### src/rtl/sipo_stream.sv
// Serial-in/parallel-out packer: gathers WIDTH-bit beats into a word of up to MAX_NUM lanes,
// with a run-time beat count, early close on s_last and valid/ready flow control on both sides.
module sipo_stream #(
  parameter int unsigned WIDTH     = 8,
  parameter int unsigned MAX_NUM   = 4,
  parameter bit          MSB_FIRST = 1'b0,
  localparam int unsigned NW       = $clog2(MAX_NUM + 1)
) (
  input  logic                     clk,
  input  logic                     rstn,
  input  logic [NW-1:0]            cfg_num,
  input  logic [WIDTH-1:0]         s_data,
  input  logic                     s_valid,
  input  logic                     s_last,
  output logic                     s_ready,
  output logic [WIDTH*MAX_NUM-1:0] m_data,
  output logic                     m_valid,
  input  logic                     m_ready,
  output logic [NW-1:0]            m_count,
  output logic                     m_last
);

  localparam int unsigned DW = WIDTH * MAX_NUM;
  localparam logic [NW-1:0] MaxCnt = NW'(MAX_NUM);

  logic [DW-1:0] acc_data_q;
  logic [NW-1:0] acc_cnt_q;
  logic [NW-1:0] num_q;
  logic [DW-1:0] m_data_q;
  logic          m_valid_q;
  logic [NW-1:0] m_count_q;
  logic          m_last_q;

  logic [DW-1:0] merged;
  logic [NW-1:0] cfg_eff;
  logic [NW-1:0] num;
  logic [NW-1:0] cnt_inc;
  logic [NW-1:0] lane;
  logic          accept;
  logic          complete;

  // Input only stalls while a finished word is waiting on the consumer.
  assign s_ready = rstn && !(m_valid_q && !m_ready);
  assign accept  = s_valid && s_ready;

  always_comb begin
    cfg_eff  = ((cfg_num == '0) || (cfg_num > MaxCnt)) ? MaxCnt : cfg_num;
    num      = (acc_cnt_q == '0) ? cfg_eff : num_q;
    cnt_inc  = acc_cnt_q + NW'(1);
    lane     = MSB_FIRST ? (MaxCnt - NW'(1) - acc_cnt_q) : acc_cnt_q;
    complete = accept && ((cnt_inc == num) || s_last);
    merged   = acc_data_q;
    for (int unsigned i = 0; i < MAX_NUM; i++) begin
      if (lane == NW'(i)) begin
        merged[i*WIDTH +: WIDTH] = s_data;
      end
    end
  end

  always_ff @(posedge clk) begin
    if (!rstn) begin
      acc_data_q <= '0;
      acc_cnt_q  <= '0;
      num_q      <= MaxCnt;
      m_data_q   <= '0;
      m_valid_q  <= 1'b0;
      m_count_q  <= '0;
      m_last_q   <= 1'b0;
    end else begin
      if (accept && (acc_cnt_q == '0)) begin
        num_q <= cfg_eff;
      end
      if (complete) begin
        m_data_q   <= merged;
        m_count_q  <= cnt_inc;
        m_last_q   <= s_last;
        m_valid_q  <= 1'b1;
        acc_data_q <= '0;
        acc_cnt_q  <= '0;
      end else begin
        if (accept) begin
          acc_data_q <= merged;
          acc_cnt_q  <= cnt_inc;
        end
        // m_data is left untouched after the take; only valid drops.
        if (m_valid_q && m_ready) begin
          m_valid_q <= 1'b0;
        end
      end
    end
  end

  assign m_data  = m_data_q;
  assign m_valid = m_valid_q;
  assign m_count = m_count_q;
  assign m_last  = m_last_q;

endmodule

### config.mk
export PLATFORM = asap7
export DESIGN_NAME = sipo_stream
export DESIGN_NICKNAME = d
export VERILOG_FILES = /design/src/rtl/sipo_stream.sv
export SDC_FILE = /design/constraint.sdc
export NUM_CORES = 1
export LEC_CHECK = 0
export ABC_CLOCK_PERIOD_IN_PS = 840
export BUFFER_PORTS_ARGS = -buffer_cell BUFx4_ASAP7_75t_R
export CORE_MARGIN = 1.2
export CORE_UTILIZATION = 60
export CORNER = TC
export CTS_CLUSTER_DIAMETER = 25
export CTS_CLUSTER_SIZE = 16
export DETAILED_ROUTE_END_ITERATION = 6
export PLACE_DENSITY = 0.83
export SYNTH_ARGS = -nofsm -noshare
export SYNTH_HDL_FRONTEND = slang
export SYNTH_SLANG_ARGS = --single-unit
### constraint.sdc
# times in ps, capacitances in fF
create_clock -name clk -period 840 [get_ports clk]
set_input_delay 0 -clock clk [delete_from_list [all_inputs] [get_ports clk]]
set_output_delay 0 -clock clk [all_outputs]
set_load 1 [all_outputs]
==> results of run 1 <==
-- per-stage QoR --
| step | utilization | worst slack [ps] | hold slack, ps |
|---|---|---|---|
| after floorplan | - | 479 | 6.98 |
| after global placement | 0.681 | 308 | 33.2 |
| after detailed placement | 0.681 | 297 | 33.5 |
| after CTS | 0.724 | 292 | 0.883 |
| after global routing | 0.725 | 265 | 1.69 |
| final | 0.725 | 286 | 7.35 |
-- sequential cells by signal (all words and copies together), names as in the netlist --
signal      flops
acc_data_q     32
m_data         32
acc_cnt_q       3
m_count         3
num_q           3
m_last          1
m_valid         1
-- worst min-delay path, delay by kind of cell --
kind / cells / cell delay (ps)
compound gates: 2 / 55
buf+inv: 2 / 34
-- cells by family after synthesis --
family / count (synthesis)
AO/OA/AOI/OAI: 118
XOR/XNOR: 5
buffers and inverters: 82
flip-flops: 75
AND/OR/NAND/NOR: 95
-- per-layer routing --
layer  vias up  GRT usage  routed length, um
M1        1442          -                  -
M2        1904      0.234                389
M3         336      0.156                436
M4          50     0.0224                133
M5           0     0.0307                 44
M6           0          0                  0
M7           -          0                  0
-- area by class of cell --
type,instances,area share
Clock inverter,3,0.00369
Inverter,47,0.0347
Tap cell,66,0.0324
Clock buffer,13,0.0211
Sequential cell,75,0.369
Multi-Input combinational cell,218,0.410
Timing Repair Buffer,84,0.130
-- what timing repair did --
| action | 4_1_cts | 5_1_grt |
|---|---|---|
| hold buffers | 28 | 1 |
| setup endpoints to repair | 0 | 0 |
| setup buffers | 0 | 0 |
| endpoints found under the hold margin | 39 | 1 |
| gates resized for setup | 0 | 0 |
-- synthesized netlist by cell type (all sizes together) --
| cell type | number |
|---|---|
| AO21 | 5 |
| NAND2 | 43 |
| BUF | 35 |
| NOR3 | 1 |
| OA21 | 4 |
| AND2 | 3 |
| AO32 | 1 |
| AO31 | 1 |
| AOI21 | 1 |
| INV | 47 |
| OA31 | 1 |
| DFFHQN | 75 |
| XNOR2 | 5 |
| OR4 | 1 |
| OR5 | 1 |
| AND3 | 8 |
| AOI221 | 1 |
| AO221 | 32 |
| AOI211 | 1 |
| NAND3 | 2 |
| NOR2 | 36 |
| OA211 | 71 |
-- path summary, 6_finish.rpt --
check                                 start                     endpoint  slack (ps)  cells past startpoint
setup / recovery  acc_cnt_q[0]$_SDFFE_PP0P_  acc_data_q[28]$_SDFFE_PP0P_         286                      7
hold / removal                   cfg_num[2]        num_q[1]$_SDFFE_PN0P_           7                      4
setup reg to reg  acc_cnt_q[0]$_SDFFE_PP0P_  acc_data_q[28]$_SDFFE_PP0P_         286                      7
hold reg to reg      m_data[4]$_SDFFE_PN0P_       m_data[4]$_SDFFE_PN0P_          75                      2
-- report_power, final --
group	switching, mW	internal, mW	total (mW)
Clock	0.0366	0.0254	0.0620
Combinational	0.0180	0.0202	0.0382
Sequential	0.00348	0.113	0.116
==> impl_metrics.tcl, run 1 <==
set metrics [dict create \
    syn2layout_area_growth_pct 15.8 \
    cts-buffers-inserted 9 \
    cap_violations 0 \
    syn_nets 391 \
    ant_nets 0 \
    core_sq_um 81.8 \
    crit_buf_inv 1 \
    cts_root_buf "BUFx2" \
    final_common_cell "DFFHQNx1" \
    synthCells 375 \
    grt_pass1_vias 3201 \
    p_per_area_nw_per_um2 3650 \
    insertion_delay_ps 65 \
    ff_latch_area_sq_um 21.9 \
    clockBufferDepth 2 \
    yosys.area.top_type_share 0.427 \
    drt-pass1-iter-count 5 \
    port_buffers 53 \
    status "finished clean" \
    yosys_warnings 1 \
    synth_area_leaders "DFFHQNx1, OA211x2, AO221x1" \
    tns_ps 0 \
    drive_gt1_frac 0.423 \
    cp_cell_sequence "AND3x1, OA211x2, OA21x2, OR5x1, BUFx3, AND3x1, OA211x2" \
    antenna_cells 0 \
    dpl_cell_area_sq_um 55.7 \
    start_util 0.626 \
    setup_viol 0 \
    relSlewSlack 0.429 \
    die_area_sq_um 135 \
    gr-usage-all-layers 0.0901 \
    holdCritPathClass "input pin to flip-flop" \
    grt_max_degree 43 \
    finalClockSkew_ps 7.52 \
    maxSlewViolCount 0 \
    vias 3732 \
    path_class "flip-flop to flip-flop" \
    clk_pin_slew_worst_paths_ps 37 \
    overflow 0 \
    drt-vias-per-instance 7.38 \
    critPathLaunchType "flip-flop" \
    wl_per_cell_um 1.98 \
    drtIter0Drc 195 \
    fin_crit_ps 554 \
    cts_sinks 75 \
    design_area_sq_um 59.3 \
    synth.avg_cell_area_sq_um 0.137 \
    netlist_area_sq_um 51.2 \
    die_h_um 11.6 \
    critPathMaxStageDelay_ps 95 \
    n_fill_cell 403 \
    tightest_slew_ps 183 \
    cts_tree "built" \
    final_cell_mix "DFFHQNx1, OA211x2, BUFx4" \
    dp_hpwl_um 668 \
    irDropWorstVdd_mv 1.20 \
    final_nets 451 \
    yosys.area_share.simple 0.168 \
    pin_count 54 \
    yosysTopAreaCell "DFFHQNx1" \
    max_freq_mhz 1800 \
    drc_errors 0 \
    crit_required_ps 901 \
    hold_violations 0 \
    critPathCaptureType "flip-flop" \
    synthDistinctLibCells 25 \
    rows 33 \
    h-tree-depth 3 \
    placedCellCount 461 \
    min_period_over_period 0.660 \
    stdcell_count 506 \
    synth_compound_area_frac 0.290 \
    rsz0062_at_grt "false" \
    grt_pass1_wl_mm 1.58 \
    synth_fa_ha_area_frac 0 \
    ys_seq_elements 75 \
    routed_wl_mm 1.00 \
    ys_seq_area_frac 0.427 \
    worst_path_max_delay_cell "DFFHQNx1" \
    total_power_mw 0.216 \
    die_x_um 11.6 \
    synth_comb_area_leader "compound AO/OA/AOI/OAI gates" \
    multi_input_area_sq_um 24.3 \
    synthXorXnorAreaFrac 0.0157 \
    routabilityCongestion 0.545 \
    leakagePower_nw 55.4 \
    critical_path.max_fanout 39 \
    cp_top_family "simple AND/OR/NAND/NOR gates" \
    crit_arrival_ps 615 \
]
Note: power is estimated with default switching activity, not from simulation.
==> inputs of run 2 (changes only) <==
ABC_AREA = 1   (was default)
ABC_CLOCK_PERIOD_IN_PS = 580   (was 840)
PLACE_DENSITY = 0.81   (was 0.83)
clock period = 580 ps   (was 840 ps; I/O delays follow)
==> run 2 against run 1 <==
Effect of this change:
- clock-buffer cell count decreased by 1
- clock power increased by 36%
- worst hold slack worse by 6.2 ps
- fmax up 29%
- critical path depth rose by 2
- die area grew 27%
- utilization shrank 4.1 points
- non-clock buffer count down 4
- critical path type unchanged
- critical endpoint is now m_data[14]$_SDFFE_PN0P_
==> impl_metrics.tcl, run 2 <==
set metrics [dict create \
    status "finished clean" \
    cap_violations 0 \
    r2r_slack_ps 151 \
    final_nets 567 \
    critPathCaptureType "flip-flop" \
    die_x_um 13.1 \
    drive_gt1_frac 0.335 \
    synth_most_common_cell "OAI21x1" \
    path_class "flip-flop to flip-flop" \
    cp_cell_sequence "NAND2x1, NOR2x2, NOR2x2, NOR2x2, XOR2x1, AOI21x1, BUFx3, OAI21x1, AOI21x1" \
    syn_nets 517 \
    final_common_cell "OAI21x1" \
    drc_errors 0 \
    crit_required_ps 627 \
    holdCritPathClass "input pin to flip-flop" \
    rsz0062_at_grt "false" \
    h-tree-depth 3 \
    routabilityCongestion 0.562 \
    synth_flop_cell "DFFHQNx1" \
    final_cell_mix "OAI21x1, DFFHQNx1, BUFx4" \
    drtIter0Drc 66 \
    synth.avg_cell_area_sq_um 0.138 \
    wl_per_cell_um 1.88 \
    setup_viol 0 \
    finalClockSkew_ps 3.49 \
    die_h_um 13.1 \
    netlist_area_sq_um 69.2 \
    gr-usage-all-layers 0.0863 \
    routed_wl_mm 1.19 \
    rows 39 \
    min_period_over_period 0.739 \
    tns_ps 0 \
    synthXorXnorAreaFrac 0.00970 \
    core_sq_um 113 \
    cts_sinks 75 \
    yosys.area.top_type_share 0.316 \
    p_per_area_nw_per_um2 4110 \
    dp_hpwl_um 837 \
    synth_compound_area_frac 0.303 \
    critical_path.max_fanout 35 \
    tightest_slew_ps 248 \
    synth_fa_ha_area_frac 0 \
    syn2layout_area_growth_pct 11.3 \
    irDropWorstVdd_mv 1.87 \
    pin_count 54 \
    cts-resized-gates 0 \
    yosysTopAreaCell "DFFHQNx1" \
    synthArstFlopShare 0 \
    yosys_warnings 1 \
    n_fill_cell 558 \
    vias 4281 \
    relSlewSlack 0.224 \
    leakagePower_nw 71.5 \
    ys_seq_area_frac 0.316 \
    grt_pass1_vias 4082 \
    maxSlewViolCount 0 \
    total_power_mw 0.316 \
    drt-pass1-iter-count 4 \
    synthDistinctLibCells 28 \
    synth_commonest_cells "OAI21x1, DFFHQNx1, INVx1" \
    ant_nets 0 \
    clockBufferDepth 2 \
    critPathLaunchType "flip-flop" \
    cts-buffers-inserted 9 \
    insertion_delay_ps 62 \
    synth_area_leaders "DFFHQNx1, OAI21x1, NOR3x2" \
    critPathMaxStageDelay_ps 99 \
    grt_max_degree 59 \
    overflow 0 \
    ys_seq_elements 75 \
    max_freq_mhz 2330 \
    cts_root_buf "BUFx4" \
    hold_violations 0 \
    die_area_sq_um 173 \
    fin_crit_ps 429 \
    cts_tree "built" \
    synth_comb_area_leader "compound AO/OA/AOI/OAI gates" \
    clk_pin_slew_worst_paths_ps 22 \
    crit_arrival_ps 476 \
    drt-vias-per-instance 6.80 \
    antenna_cells 0 \
    critPathMostFrequentCell "NOR2x2" \
    port_buffers 53 \
    synthCells 501 \
    worst_path_max_delay_cell "DFFHQNx1" \
    grt_pass1_wl_mm 1.99 \
    yosys.area_share.simple 0.276 \
    start_util 0.614 \
]
==> run 2: cell count changes in the layout (fill, tap and decap cells not counted), moves of 5 or more <==
cell	previous run	this run
AND3x1	8	3
AO21x1	5	25
NOR3x1	1	6
AOI21x1	1	44
AO221x1	32	1
NAND2x1	42	51
OAI21x1	0	77
NOR3x2	0	30
XNOR2x2	5	0
NOR2x2	0	5
BUFx2	39	18
OA211x2	71	1
OA21x2	4	43
BUFx4	53	62
==> run 2: worst max-delay path, delay by kind of cell, from the launching register on <==
| kind | cells | cell delay (ps) |
|---|---|---|
| compound gates | 3 | 62 |
| buf+inv | 1 | 62 |
| xor+xnor | 1 | 27 |
| flops | 1 | 99 |
| simple gates | 4 | 135 |
==> run 2: kinds of logic (layout without fill, tap and decap cells) <==
kind of cell | after synthesis | in the layout
AOI/OAI and AO/OA | 191 | 191
buffers and inverters | 95 | 146
DFF | 75 | 75
xor gates and xnor gates | 4 | 4
and+or+nand+nor | 136 | 136
==> run 2: path summary, 6_finish.rpt <==
path	start	depth (start not counted)	endpoint
min reg2reg	m_data[4]$_SDFFE_PN0P_	3	m_data[4]$_SDFFE_PN0P_
max	acc_cnt_q[0]$_SDFFE_PP0P_	9	m_data[14]$_SDFFE_PN0P_
max reg2reg	acc_cnt_q[0]$_SDFFE_PP0P_	9	m_data[14]$_SDFFE_PN0P_
min	s_last	4	acc_data_q[27]$_SDFFE_PP0P_
==> run 2: where the power goes <==
group | internal (mW) | leakage, nW | switching (mW)
logic | 0.0250 | 53.6 | 0.0462
clock network | 0.0360 | 1.42 | 0.0483
registers | 0.158 | 16.5 | 0.00280
==> run 2: metrics by stage <==
stage	setup WS [ps]	utilization	hold slack, ps	std cells	instance area, sq um
3_3_place_gp	170	0.654	39.9	599	73.6
3_5_place_dp	161	0.654	40.4	599	73.6
2_1_floorplan	266	-	16.7	501	69.2
6_report	151	0.684	1.14	630	77.0
4_1_cts	159	0.675	0.682	626	76.0
5_1_grt	144	0.684	0.929	630	77.0
==> run 2: area by class of cell <==
cell class	instances	area (sq um)	area share
timing repair buffer	80	8.46	0.110
clock buffer	12	1.22	0.0159
inverter	54	2.45	0.0318
tap	78	2.27	0.0295
sequential	75	21.9	0.284
multi-input combinational	331	40.7	0.529
==> run 2: layer usage <==
metal	part of all wire	track usage	wire, um	up-vias
M2	0.39	0.196	459	2349
M4	0.067	0.0205	80	44
M6	0	0	0	0
M7	0	0	0	-
M3	0.52	0.179	615	177
M1	-	-	-	1711
M5	0.025	0.0213	30	0
==> run 2: what timing repair did <==
item,in CTS,in global routing
endpoints found under the setup margin,0,0
setup buffers,0,0
hold buffers,15,2
hold endpoints to repair,44,1
